==> src/rtl/dsa_pkg.sv <==
// Shared types and helpers for the digit-serial adder.
// State encoding, operation codes and a width helper for the digit counter.
package dsa_pkg;

  typedef enum logic [1:0] {
    IDLE = 2'd0,
    RUN  = 2'd1,
    DONE = 2'd2
  } state_t;

  localparam logic OP_ADD = 1'b0;
  localparam logic OP_SUB = 1'b1;

  // Bits needed to count 0..value-1, never less than one so a
  // single-digit configuration still has a legal counter.
  function automatic int clog2(input int value);
    int r;
    r = 0;
    while ((1 << r) < value) r++;
    return (r < 1) ? 1 : r;
  endfunction

endpackage

==> src/rtl/digit_adder.sv <==
// Combinational DIGIT-bit ripple adder built from full-adder cells.
// c_msb exposes the carry into the top bit so the caller can form the
// two's-complement overflow flag on the most significant digit.
module digit_adder #(
  parameter int DIGIT = 2
) (
  input  logic [DIGIT-1:0] x,
  input  logic [DIGIT-1:0] y,
  input  logic             ci,
  output logic [DIGIT-1:0] s,
  output logic             co,
  output logic             c_msb
);

  logic [DIGIT:0] c;

  assign c[0] = ci;

  for (genvar i = 0; i < DIGIT; i++) begin : g_fa
    assign s[i]   = x[i] ^ y[i] ^ c[i];
    assign c[i+1] = (x[i] & y[i]) | (x[i] & c[i]) | (y[i] & c[i]);
  end

  assign co    = c[DIGIT];
  assign c_msb = c[DIGIT-1];

endmodule

==> src/rtl/digit_serial_adder.sv <==
// Digit-serial WIDTH-bit add/subtract with valid/ready handshakes.
// Processes DIGIT bits per clock, LSB digit first; results are registered
// and held until the next operation completes.
// Optional accumulator operand: define DIGIT_SERIAL_ADDER_ACCUM_EN.
module digit_serial_adder
  import dsa_pkg::*;
#(
  parameter int WIDTH = 8,
  parameter int DIGIT = 2
) (
  input  logic             clk,
  input  logic             rst,
  input  logic             in_valid,
  output logic             in_ready,
  input  logic [WIDTH-1:0] a,
  input  logic [WIDTH-1:0] b,
  input  logic             cin,
  input  logic             op_sub,
  input  logic             acc_sel,
  output logic             out_valid,
  input  logic             out_ready,
  output logic [WIDTH-1:0] sum,
  output logic             cout,
  output logic             ovf
);

  localparam int NDIG = WIDTH / DIGIT;
  localparam int CW   = clog2(NDIG);

  state_t           state, state_nxt;
  logic [WIDTH-1:0] sa, sb, res, a_src;
  logic             carry;
  logic [CW-1:0]    cnt;
  logic [DIGIT-1:0] d_s;
  logic             d_co, d_cmsb;
  logic             accept, last_digit;

  assign accept     = in_valid && in_ready;
  assign last_digit = (cnt == CW'(NDIG - 1));

  digit_adder #(.DIGIT(DIGIT)) u_digit (
    .x     (sa[DIGIT-1:0]),
    .y     (sb[DIGIT-1:0]),
    .ci    (carry),
    .s     (d_s),
    .co    (d_co),
    .c_msb (d_cmsb)
  );

`ifdef DIGIT_SERIAL_ADDER_ACCUM_EN
  logic [WIDTH-1:0] acc;

  assign a_src = acc_sel ? acc : a;

  // Accumulator follows every delivered result.
  always_ff @(posedge clk or posedge rst) begin
    if (rst) begin
      acc <= '0;
    end else if (out_valid && out_ready) begin
      acc <= sum;
    end
  end
`else
  logic unused_acc_sel;

  assign a_src          = a;
  assign unused_acc_sel = acc_sel;
`endif

  // State register.
  always_ff @(posedge clk or posedge rst) begin
    if (rst) state <= IDLE;
    else     state <= state_nxt;
  end

  // Next-state logic: accept, walk NDIG digits, hold until consumed.
  always_comb begin
    state_nxt = state;
    case (state)
      IDLE:    if (accept) state_nxt = RUN;
      RUN:     if (last_digit) state_nxt = DONE;
      DONE:    if (out_ready) state_nxt = IDLE;
      default: state_nxt = IDLE;
    endcase
  end

  // Handshake outputs; in_ready is also masked while reset is held.
  always_comb begin
    in_ready  = (state == IDLE) && !rst;
    out_valid = (state == DONE);
  end

  // Operand shift registers, running carry, result assembly and flags.
  always_ff @(posedge clk or posedge rst) begin
    if (rst) begin
      sa    <= '0;
      sb    <= '0;
      res   <= '0;
      carry <= 1'b0;
      cnt   <= '0;
      sum   <= '0;
      cout  <= 1'b0;
      ovf   <= 1'b0;
    end else if (state == IDLE) begin
      if (accept) begin
        sa    <= a_src;
        sb    <= (op_sub == OP_SUB) ? ~b : b;
        carry <= (op_sub == OP_SUB) ? 1'b1 : cin;
        cnt   <= '0;
      end
    end else if (state == RUN) begin
      sa    <= sa >> DIGIT;
      sb    <= sb >> DIGIT;
      res   <= WIDTH'({d_s, res} >> DIGIT);
      carry <= d_co;
      cnt   <= cnt + CW'(1);
      if (last_digit) begin
        sum  <= WIDTH'({d_s, res} >> DIGIT);
        cout <= d_co;
        ovf  <= d_co ^ d_cmsb;
      end
    end
  end

endmodule

==> config.mk <==
export PLATFORM = asap7
export DESIGN_NAME = digit_serial_adder
export DESIGN_NICKNAME = d
export VERILOG_FILES = /design/src/rtl/dsa_pkg.sv /design/src/rtl/digit_adder.sv /design/src/rtl/digit_serial_adder.sv
export SDC_FILE = /design/constraint.sdc
export NUM_CORES = 1
export LEC_CHECK = 0
export ABC_AREA = 1
export ABC_CLOCK_PERIOD_IN_PS = 356
export BUFFER_PORTS_ARGS = -buffer_cell BUFx2_ASAP7_75t_R
export CORE_ASPECT_RATIO = 0.6
export CORE_UTILIZATION = 52
export CORNER = WC
export DETAILED_ROUTE_END_ITERATION = 10
export PLACE_DENSITY_LB_ADDON = 0.3
export SYNTH_ARGS = -nofsm -noshare
export SYNTH_HDL_FRONTEND = slang
export SYNTH_SLANG_ARGS = --single-unit
==> constraint.sdc <==
# times in ps, capacitances in fF
create_clock -name clk -period 356 [get_ports clk]
set_clock_uncertainty 20 [all_clocks]
set_input_delay 53.4 -clock clk [delete_from_list [all_inputs] [get_ports clk]]
set_output_delay 53.4 -clock clk [all_outputs]
set_load 5 [all_outputs]
==> asap7_excerpts/config.mk <==
# From asap7/config.mk (excerpt)
# A value set with ?= is a default, which the design's own settings replace.
export DONT_USE_CELLS          = *x1p*_ASAP7* *xp*_ASAP7*
export DONT_USE_CELLS          += SDF* ICG*
export IO_PLACER_H             ?= M4
export IO_PLACER_V             ?= M5
export PLACE_DENSITY ?= 0.60
export MIN_ROUTING_LAYER       ?= M2
export MIN_CLK_ROUTING_LAYER   ?= M4
export MAX_ROUTING_LAYER       ?= M7
==> asap7_excerpts/tech.lef <==
# From asap7/lef/asap7_tech_1x_201209.lef (excerpt)
LAYER M1
  TYPE ROUTING ;
  DIRECTION VERTICAL ;
  PITCH 0.036 ;
  WIDTH 0.018 ;
END M1
LAYER M2
  TYPE ROUTING ;
  DIRECTION HORIZONTAL ;
  WIDTH 0.018 ;
  PITCH 0.045 0.036 ;
END M2
LAYER M3
  TYPE ROUTING ;
  DIRECTION VERTICAL ;
  PITCH 0.036 ;
  WIDTH 0.018 ;
END M3
LAYER M4
  TYPE ROUTING ;
  DIRECTION HORIZONTAL ;
  PITCH 0.048 ;
  WIDTH 0.024 ;
END M4
LAYER M5
  TYPE ROUTING ;
  DIRECTION VERTICAL ;
  PITCH 0.048 ;
  WIDTH 0.024 ;
END M5
LAYER M6
  TYPE ROUTING ;
  DIRECTION HORIZONTAL ;
  PITCH 0.064 ;
  WIDTH 0.032 ;
END M6
LAYER M7
  TYPE ROUTING ;
  DIRECTION VERTICAL ;
  PITCH 0.064 ;
  WIDTH 0.032 ;
  TYPE ROUTING ;
  DIRECTION VERTICAL ;
END M7
# From asap7/lef/asap7sc7p5t_28_R_1x_220121a.lef (excerpt)
SITE asap7sc7p5t
  CLASS CORE ;
  SIZE 0.054 BY 0.270 ;
END asap7sc7p5t
==> asap7_excerpts/setRC.tcl <==
# From asap7/setRC.tcl (excerpt)
# kohm/um and fF/um, for estimates until the routed wires are extracted.
set_layer_rc -layer M2 -resistance 4.62311E-02 -capacitance 1.84542E-01
set_layer_rc -layer M3 -resistance 3.63251E-02 -capacitance 1.53955E-01
set_layer_rc -layer M4 -resistance 2.03083E-02 -capacitance 1.89434E-01
set_layer_rc -layer M5 -resistance 1.93005E-02 -capacitance 1.71593E-01
set_layer_rc -layer M6 -resistance 1.18619E-02 -capacitance 1.76146E-01
set_layer_rc -layer M7 -resistance 1.25311E-02 -capacitance 1.47030E-01
set_wire_rc -signal -resistance 3.23151E-02 -capacitance 1.73323E-01
set_wire_rc -clock -resistance 5.13971E-02 -capacitance 1.44549E-01
==> asap7_excerpts/cells.lib <==
/* Excerpt of the cell library that the flow read, with its values unchanged. Cells: for some kinds
   of gate, the type with the most instances after synthesis of run 1. Some cells of the worst setup
   path after synthesis of run 1 are included. Delay tables are given for some arcs of that path. Of
   an arc's conditions, only those that set its delay on the path are kept. Further tables are
   examples, with their first few index points only. Units and nominal conditions, the same in each
   file, are given once. Other cells, attributes and tables are omitted. */
/* asap7/lib/NLDM/asap7sc7p5t_AO_RVT_SS_nldm_211120.lib.gz */
library (asap7sc7p5t_AO_RVT_SS_nldm_211120) {
  delay_model : table_lookup;
  capacitive_load_unit (1,ff);
  leakage_power_unit : "1pW";
  time_unit : "1ps";
  voltage_unit : "1V";
  nom_temperature : 100;
  nom_voltage : 0.63;
  operating_conditions (PVT_0P63V_100C) {
    process : 1;
    temperature : 100;
    voltage : 0.63;
  }
  cell (AOI21x1_ASAP7_75t_R) {
    area : 0.11664;
    leakage_power () {
      value : 1808.77;
    }
    pin (Y) {
      direction : output;
      function : "(!A1 * !B) + (!A2 * !B)";
    }
    pin (A1) {
      direction : input;
      capacitance : 1.02945;
    }
    pin (A2) {
      direction : input;
      capacitance : 0.885352;
    }
    pin (B) {
      direction : input;
      capacitance : 1.06635;
    }
  }
}
/* asap7/lib/NLDM/asap7sc7p5t_INVBUF_RVT_SS_nldm_220122.lib.gz */
library (asap7sc7p5t_INVBUF_RVT_SS_nldm_211120) {
  cell (INVx1_ASAP7_75t_R) {
    area : 0.04374;
    leakage_power () {
      value : 707.158;
    }
    pin (Y) {
      direction : output;
      function : "!A";
    }
    pin (A) {
      direction : input;
      capacitance : 0.578766;
    }
  }
}
/* asap7/lib/NLDM/asap7sc7p5t_OA_RVT_SS_nldm_211120.lib.gz */
library (asap7sc7p5t_OA_RVT_SS_nldm_211120) {
  lu_table_template (delay_template_7x7_x1) {
    variable_1 : input_net_transition;
    variable_2 : total_output_net_capacitance;
  }
  cell (OAI21x1_ASAP7_75t_R) {
    area : 0.11664;
    leakage_power () {
      value : 1909.21;
    }
    pin (Y) {
      direction : output;
      function : "(!A1 * !A2) + (!B)";
      timing () {
        related_pin : "A2";
        timing_sense : negative_unate;
        timing_type : combinational;
        cell_rise (delay_template_7x7_x1) {
          index_1 ("5, 10, 20, 40, 80, 160, 320");
          index_2 ("0.72, 1.44, 2.88, 5.76, 11.52, 23.04, 46.08");
          values ( \
            "15.0176, 19.6374, 28.8024, 47.0691, 83.5024, 156.346, 302.021", \
            "16.3733, 20.9956, 30.1969, 48.4706, 84.9119, 157.78, 303.42", \
            "18.913, 23.5581, 32.7193, 51.0865, 87.5827, 160.341, 305.983", \
            "23.016, 28.2691, 37.8724, 56.1437, 92.663, 165.4, 311.097", \
            "28.5238, 35.1494, 46.5346, 66.335, 102.907, 175.657, 321.127", \
            "35.9965, 44.2445, 58.6975, 82.664, 122.738, 195.824, 341.827", \
            "45.8572, 56.72, 75.1071, 105.351, 154.094, 237.068, 381.341" \
          );
        }
      }
    }
    pin (A1) {
      direction : input;
      capacitance : 1.02824;
    }
    pin (A2) {
      direction : input;
      capacitance : 0.874367;
    }
    pin (B) {
      direction : input;
      capacitance : 1.16756;
    }
  }
}
/* asap7/lib/NLDM/asap7sc7p5t_SEQ_RVT_SS_nldm_220123.lib */
library (asap7sc7p5t_SEQ_RVT_SS_nldm_220123) {
  power_lut_template (passive_power_template_7x1) {
    variable_1 : input_transition_time;
  }
  cell (DFFASRHQNx1_ASAP7_75t_R) {
    area : 0.37908;
    leakage_power () {
      value : 4004.39;
    }
    pin (QN) {
      direction : output;
      function : "IQN";
    }
    pin (CLK) {
      direction : input;
      capacitance : 0.433982;
      internal_power () {
        when : "(!D * !RESETN * !SETN * !QN)";
        rise_power (passive_power_template_7x1) {
          index_1 ("5, 10");
          values ( \
            "0.212268, 0.210696" \
          );
        }
      }
    }
    pin (D) {
      direction : input;
      capacitance : 0.527811;
    }
    pin (RESETN) {
      direction : input;
      capacitance : 0.704025;
    }
    pin (SETN) {
      direction : input;
      capacitance : 1.02641;
    }
    ff (IQN,IQNN) {
      clear : "!SETN";
      clocked_on : "CLK";
      next_state : "!D";
      preset : "!RESETN";
    }
  }
}
/* asap7/lib/NLDM/asap7sc7p5t_SIMPLE_RVT_SS_nldm_211120.lib.gz */
library (asap7sc7p5t_SIMPLE_RVT_SS_nldm_211120) {
  lu_table_template (delay_template_7x7_x1) {
    variable_1 : input_net_transition;
    variable_2 : total_output_net_capacitance;
  }
  cell (FAx1_ASAP7_75t_R) {
    area : 0.20412;
    pin (CON) {
      direction : output;
      function : "(!A * !B) + (!A * !CI) + (!B * !CI)";
      timing () {
        related_pin : "B";
        timing_sense : negative_unate;
        timing_type : combinational;
        when : "(!A * CI)";
        cell_rise (delay_template_7x7_x1) {
          index_1 ("5, 10, 20, 40, 80, 160, 320");
          index_2 ("0.72, 1.44, 2.88, 5.76, 11.52, 23.04, 46.08");
          values ( \
            "31.4981, 40.9516, 59.4322, 96.078, 169.004, 314.83, 606.001", \
            "32.6253, 42.1087, 60.6915, 97.3902, 170.419, 316.141, 607.473", \
            "35.271, 44.8425, 63.7825, 100.404, 173.559, 319.323, 610.668", \
            "41.2688, 50.8346, 69.5097, 106.348, 179.568, 325.024, 616.641", \
            "52.4796, 63.4268, 82.0602, 118.709, 191.967, 337.768, 628.884", \
            "67.3411, 81.8956, 105.732, 145.106, 217.882, 363.115, 653.511", \
            "86.9037, 106.052, 137.015, 189.106, 270.987, 415.418, 705.196" \
          );
        }
      }
    }
    pin (SN) {
      direction : output;
      function : "(A * B * !CI) + (A * !B * CI) + (!A * B * CI) + (!A * !B * !CI)";
    }
    pin (A) {
      direction : input;
      capacitance : 1.68142;
    }
    pin (B) {
      direction : input;
      capacitance : 1.83977;
    }
    pin (CI) {
      direction : input;
      capacitance : 1.3961;
    }
  }
  cell (NAND2x1_ASAP7_75t_R) {
    area : 0.08748;
    leakage_power () {
      value : 1019.9;
    }
    pin (Y) {
      direction : output;
      function : "(!A) + (!B)";
    }
    pin (A) {
      direction : input;
      capacitance : 0.924899;
    }
    pin (B) {
      direction : input;
      capacitance : 0.924444;
    }
  }
}
# --- Use of the excerpt's cells after synthesis of run 1 ---
synth_cell_usage:
  columns: ["cell_type", "count", "area_um2"]
  rows:
  - ["NAND2x1", 43, 3.762]
  - ["OAI21x1", 40, 4.666]
  - ["DFFASRHQNx1", 37, 14.026]
  - ["INVx1", 28, 1.225]
  - ["AOI21x1", 14, 1.633]
  - ["FAx1", 2, 0.408]
  - ["types not in the excerpt (18)", 46, 5.220]
  - ["total", 210, 30.939]

# --- Slew, load and delay along the worst setup path after synthesis of run 1 ---
# Ideal clock, no wire load.
synth_path_start:
  path_kind: "flip-flop to flip-flop"
  launch_clk_at_ps: 0.0
synth_path_arcs:
  columns: ["cell_type", "arc", "edges", "in_slew_ps", "load_fF", "arc_delay_ps"]
  rows:
  - ["DFFASRHQNx1", "CLK->QN", "rise->rise", 0.0, 0.58, 72.0]
  - ["INVx1", "A->Y", "rise->fall", 27.7, 2.73, 26.4]
  - ["FAx1", "B->CON", "fall->rise", 32.4, 1.44, 48.5]
  - ["INVx1", "A->Y", "rise->fall", 73.9, 1.40, 30.5]
  - ["FAx1", "CI->CON", "fall->rise", 32.0, 2.84, 63.4]
  - ["XNOR2x2", "A->Y", "rise->fall", 111.2, 0.87, 73.8]
  - ["OAI21x1", "A2->Y", "fall->rise", 17.4, 0.53, 17.0]
synth_path_end:
  arrival_ps: 331.6
  required_time_ps: 298.1
  setup_slack_ps: -33.5

==> impl_results.md, run 1 <==
* Synthesized area per cell at 0.147 um^2
* Insertion delay to the later sink of the worst-skew pair at about 77 ps
* Nature of the critical path endpoint: output pin
* Number of global-route vias before repair at roughly 1900
* Synth top area cells: DFFASRHQNx1 (45%), OAI21x1 (15%), NAND2x1 (12%)
* Number of clock sinks at 37
* M2 Use GR at 18.6%
* Fraction of layout cells with a size suffix above 1 at between 30 and 40%
* Netlist cell types at 24
* CP Cell Sequence: BUFx3, NAND2x2, NOR2x1, BUFx3
* Crit path max-delay cell type: DFFASRHQNx1
* Worst-case clock buffer depth at 2
* M3 Use GR at a little over an eighth
* Initial Util at a little under three fifths
* H-Tree Depth at 2
* Top cell types by occurrence after synthesis: NAND2x1 (43), OAI21x1 (40), DFFASRHQNx1 (37), INVx1 (28), AOI21x1 (14)
* Outcome: complete, but fails checks
* Detailed-route via count at about 2100
* Ratio of final minimum period to clock period at 108%
* Worst setup SP type: flip-flop
* GP Congestion at 0.510
* RSZ-0062 raised after global routing: true
* Lkg Pwr at about 390 nW
* Nets at about 340
* Pins Over Slew Limit at 0
* Fin. Hold Viols at 0
* Ys async rst share at 100%
* Floorplan row count at 21
* Clock buffer count from CTS at 5
* Core Area at approximately 56 um^2
* Max cap viols at 0
* Die X at between 10 and 15 um
* Flops & latches, synth at 37
* Failing checks: negative setup slack
* Worst Setup SP: state[1]$_DFFE_PP0P_
* N_diodes at 0
* Overall global routing resource usage at under 10%
* Hold_sp: cin
* Via-to-Cell Ratio at 5.91
* Multi-input gate area at around 14 um^2
* Setup CP Type: flip-flop to output pin
* DRC Markers at 0
* Cell with the most instances after synthesis: NAND2x1
* Peak supply drop at about 0.0096 V
* CP most frequent cell: BUFx3
* Final HPWL DP at 378 um
* Fill cells at 304
* Top cell type's share of synthesized area at a little under half
* Worst endpoint data arrival time at 311 ps
* Synthesis Warnings at 1
* Finished Layout Cells at between 300 and 400
* Critical R2R Launch: sa[0]$_DFFE_PP0P_
* Reg clk slew, reported paths at approximately 54 ps
* P per Cell Area at approximately 17000 nW/um^2
* Largest net degree at the start of global routing at 38
* WHS at 2.94 ps
* Max stage delay on crit path at roughly 110 ps
* Worst setup margin at -28.2 ps
* Post-synth top flop: DFFASRHQNx1
* Final core occ at ~72%
* Clock Tree Root: BUFx2
* IO Port Bufs at 33
* Final setup vio count at 21
* DRT Wirelength at about 540 um
* Least-Margin Pin Slew at between 200 and 300 ps
* Die Y at approximately 8 um
* Max-slew headroom at ~22%
* Area leader, netlist: DFFASRHQNx1
* Min cycle time layout at between 300 and 400 ps
* Die Area at roughly 95 um^2
* I/O pin cnt at 35
* Grt total ovfl at 0
* Mapped Cells at 210
* First-pass GRT wire length at ~880 um
* Worst Hold Class: input port to flip-flop
* Drt wl/cell at 1.49 um
* Sequential Area at 14.0 um^2
* Gr busiest metal: M2
* Area grow syn2layout at 31.0%
* Mapped Area at just over 30 um^2
* First-pass DRT Iterations at 2
* Req. time, crit path at 283 ps
* Fmax at approximately 2.6 GHz
* Register area share after synthesis at between 40% and 50%
* Placed insts at between 300 and 400
* DRT iter0 DRCs at 46
* TritonCTS clock tree: done
* CP max FO at 3
* M4 Use GR at 2.97%
* DRT antenna net count at 0
final timing paths:
kind / slack [ps] / end / cells after the start
setup / recovery: -28 / in_ready / 4
hold / removal: 3 / carry$_DFFE_PP0P_ / 5
setup reg to reg: -20 / sum[7]$_DFFE_PP0P_ / 6
hold reg to reg: 62 / sum[0]$_DFFE_PP0P_ / 1
max in group asynchronous: 204 / ovf$_DFFE_PP0P_ / 3
min in group asynchronous: 42 / sb[7]$_DFFE_PP0P_ / 3
worst max-delay path, delay by kind of cell (launching register included):
| family | cells | cell delay [ps] |
|---|---|---|
| and+or+nand+nor | 2 | 41 |
| DFF | 1 | 112 |
| buffers and inverters | 2 | 80 |
registers in the layout, indices dropped and copies added, names as in the netlist:
name and cells:
carry 1, cnt 2, cout 1, ovf 1
res 6, sa 8, sb 8, state 2
sum 8
stage by stage:
step | setup TNS, ps | area [um^2] | total power, mW | setup slack, ps
3_5_place_dp | -94.6 | 36.9 | 0.556 | -22.5
3_3_place_gp | -57.1 | 36.9 | 0.551 | -12.1
2_1_floorplan | -73.0 | 32.5 | 0.490 | -32.8
4_1_cts | -120 | 38.9 | 0.638 | -24.1
6_report | -205 | 40.5 | 0.681 | -28.2
5_1_grt | -512 | 40.5 | 0.709 | -41.2
metal layers:
layer	wire, um	vias up
M1	-	827
M2	217	1169
M3	251	118
M4	57	19
M5	12	0
M6	0	0
M7	0	-
layout by cell type, fill, tap and decap left out:
cell         Yosys  routed
INVx1           28      25
XOR2x2           6       6
BUFx12f          2       2
XNOR2x2          3       3
AO21x1           6       6
DFFASRHQNx1     37      37
BUFx4            0       1
OA21x2           2       2
INVx2            2       4
NAND2x2          1       8
BUFx10           0       3
NAND2x1         43      36
AND3x1           2       2
INVx4            1       1
NOR2x2           0       1
NAND3x1          1       1
FAx1             2       2
BUFx3            2       8
OAI21x1         40      40
TIEHIx1          1      37
NOR2x1           9       8
OR3x1            1       1
INVx3            1       2
AOI21x1         14      14
BUFx6f           2       9
BUFx2            2      60
logic make-up after synthesis:
family,after synthesis,synth area share [%]
adders and majority gates,2,1.32
AOI/OAI and AO/OA,62,22.7
buffers and inverters,42,9.28
and+or+nand+nor,57,16.5
xor gates and xnor gates,9,4.67
DFF,37,45.3
other,1,0.141
what timing repair did:
item / CTS / global route
pin swaps: 2 / 1
hold endpoints to repair: 7 / 1
setup endpoints to repair: 15 / 31
resized for setup: 13 / 19
hold buffers: 7 / 1
gates cloned: 2 / 2
setup buffers: 4 / 4
area by class of cell:
class                           count  share of cell area (%)
Multi-Input combinational cell    130                    35.7
Timing Repair Buffer               75                    16.7
Sequential cell                    37                    34.6
Tap cell                           42                    3.02
Clock buffer                        8                    2.09
Tie cell                           37                    3.99
Inverter                           32                    3.85
power by group:
group | internal [mW] | switching, mW
Sequential | 0.154 | 0.0287
Clock | 0.0317 | 0.0308
Combinational | 0.191 | 0.245
No activity file was read; power rests on OpenSTA's default activity.
==> inputs of run 2 (changes only) <==
--- a/config.mk
+++ b/config.mk
@@ -9,7 +9,7 @@
 export ABC_CLOCK_PERIOD_IN_PS = 356
 export BUFFER_PORTS_ARGS = -buffer_cell BUFx2_ASAP7_75t_R
 export CORE_ASPECT_RATIO = 0.6
-export CORE_UTILIZATION = 52
+export CORE_UTILIZATION = 25
 export CORNER = WC
 export DETAILED_ROUTE_END_ITERATION = 10
 export PLACE_DENSITY_LB_ADDON = 0.3
==> impl_results.md, run 2 (synthesis gave the netlist of run 1 again) <==
* CP max FO at 2
* IO Port Bufs at 33
* DRC Markers at 0
* Wire length on M2 at about 300 um
* Worst setup margin at -30.2 ps
* I/O pin cnt at 35
* Crit Reg-Reg Endpoint: sum[5]$_DFFE_PP0P_
* Max cap viols at 0
* H-Tree Depth at 2
* Outcome: complete, but fails checks
* Hold_sp: a[1]
* Least-Margin Pin Slew at around 180 ps
* R2R Setup Slk at -21 ps
* Die Area at approximately 170 um^2
* Area grow syn2layout at 41.9%
* Drt wl/cell at 1.55 um
* Clock Tree Root: BUFx4
* Final setup vio count at 27
* P per Cell Area at 16600 nW/um^2
* Cell Int Power at a little over 400 uW
* Critical R2R Launch: state[1]$_DFFE_PP0P_
* Ratio of final minimum period to clock period at 108%
* Commonest non-fill, non-tap cells in the layout: BUFx2 (65), OAI21x1 (40), DFFASRHQNx1 (37), TIEHIx1 (37), NAND2x1 (34)
* R2R cell count at 8
* Hold depth at 4
* Number of clock sinks at 37
* Setup TNS Final at -255 ps
* DRT Wirelength at roughly 630 um
* Reg clk slew, reported paths at between 30 and 40 ps
* Register share of total power at 24.7%
* Overall global routing resource usage at ~4.3%
* Number of global-route vias before repair at ~2000
* DRT antenna net count at 0
* Largest regs: sa (8), sb (8), sum (8)
* GP Congestion at 0.529
* Setup CP Type: flip-flop to output pin
* Worst Hold Endpoint: sa[1]$_DFFE_PP0P_
* Die X at 16.4 um
* Logic pwr share at between 60% and 70%
* Routed wl M4 at 48 um
* Worst endpoint data arrival time at 313 ps
* Commonest non-fill, non-tap cell in the layout: BUFx2
* TritonCTS clock tree: done
* N_diodes at 0
* Multi-input gate area at approximately 15 um^2
* Req. time, crit path at between 200 and 300 ps
* Clock buffer count from CTS at 5
* Detailed-route via count at ~2200
* Floorplan row count at 31
* Via-to-Cell Ratio at between 5 and 6
* Worst-case clock buffer depth at 2
* Pins Over Slew Limit at 0
* Core Area at 120 um^2
* Grt total ovfl at 0
* Fin. Hold Viols at 0
* DRT iter0 DRCs at 21
* Nature of the critical path endpoint: output pin
* Final HPWL DP at 405 um
* Max-slew headroom at a little over two fifths
* Worst Setup SP: state[0]$_DFFE_PP0P_
* Min cycle time layout at 386 ps
* M3 routed WL at 266 um
* Final core occ at between 30% and 40%
* First-pass GRT wire length at 946 um
* Fraction of layout cells with a size suffix above 1 at between 40% and 50%
* Fill cells at between 500 and 600
* Sequential Area at about 14 um^2
* Nets at 370
* Insertion delay to the later sink of the worst-skew pair at ~84 ps
* Initial Util at around 26%
* First-pass DRT Iterations at 2
* Lkg Pwr at approximately 450 nW
* Fmax at approximately 2.6 GHz
* Failing checks: negative setup slack
* Switching part of the total at about 44%
* Clock Power Share at between 8 and 9%
* Worst setup SP type: flip-flop
* Die Y at approximately 11 um
* Worst Hold Class: input port to flip-flop
* P_sw at between 300 and 400 uW
* RSZ-0062 raised after global routing: true
* Peak supply drop at 0.00349 V
* Largest net degree at the start of global routing at 38
==> run 2: cell types whose count changed in the layout (fill, tap and decap cells not counted), moves of 4 or more <==
cell    change
BUFx4       +4
BUFx2       +5
BUFx3       +9
BUFx6f      +7
==> run 2: timing repair <==
| action | 4_1_cts | 5_1_grt |
|---|---|---|
| hold endpoints to repair | 10 | 0 |
| endpoints found under the setup margin | 9 | 22 |
| hold buffers | 9 | 0 |
| pin swaps | 4 | 11 |
| setup buffers | 7 | 22 |
| resized for setup | 18 | 41 |
| cloned | 1 | 5 |
==> run 2: how the worst max path moves through the flow <==
stage | endpoint | cells past startpoint | slack (ps)
2_1_floorplan | ovf$_DFFE_PP0P_ | 6 | -33
3_3_place_gp | carry$_DFFE_PP0P_ | 8 | -11
3_5_place_dp | carry$_DFFE_PP0P_ | 8 | -18
4_1_cts | in_ready | 4 | -32
5_1_grt | in_ready | 4 | -42
6_report | in_ready | 4 | -30
==> run 2: critical path: stages, from the launching register on <==
cell	delay, ps
DFFASRHQNx1	110
BUFx3	44
NAND2x2	20
NOR2x1	17
BUFx3	37
==> run 2: layout make-up <==
type	count	share of cell area (%)
Inverter	32	3.55
Tap cell	62	4.12
Multi-Input combinational cell	130	33.5
Timing Repair Buffer	102	21.4
Clock buffer	5	1.16
Sequential cell	37	31.9
Clock inverter	3	0.598
Tie cell	37	3.69
==> run 2: power groups by stage <==
stage	combinational [mW]	clock [mW]	sequential, mW
CTS	0.407	0.0607	0.181
finish	0.489	0.0599	0.180
floorplan	0.306	0	0.184
global placement	0.370	0	0.186
detailed placement	0.371	0	0.186
global route	0.516	0.0640	0.183
==> run 2: through the flow <==
step	hold WS, ps	power [mW]	cells	cell area, um^2	setup slack, ps
3_5_place_dp	62.9	0.557	356	37.5	-17.7
4_1_cts	1.69	0.648	381	40.2	-32.3
2_1_floorplan	42.9	0.490	246	32.5	-32.8
5_1_grt	0.132	0.763	408	43.9	-41.7
6_report	2.41	0.729	408	43.9	-30.2
3_3_place_gp	62.0	0.556	356	37.5	-10.9
==> run 2: layer usage <==
metal | vias up | global-route usage (%) | share of wire, %
M7 | - | 0 | 0
M3 | 94 | 7.12 | 42
M5 | 0 | 1.31 | 2.5
M1 | 880 | - | -
M4 | 24 | 2.12 | 7.6
M2 | 1249 | 10.8 | 48
M6 | 0 | 0 | 0
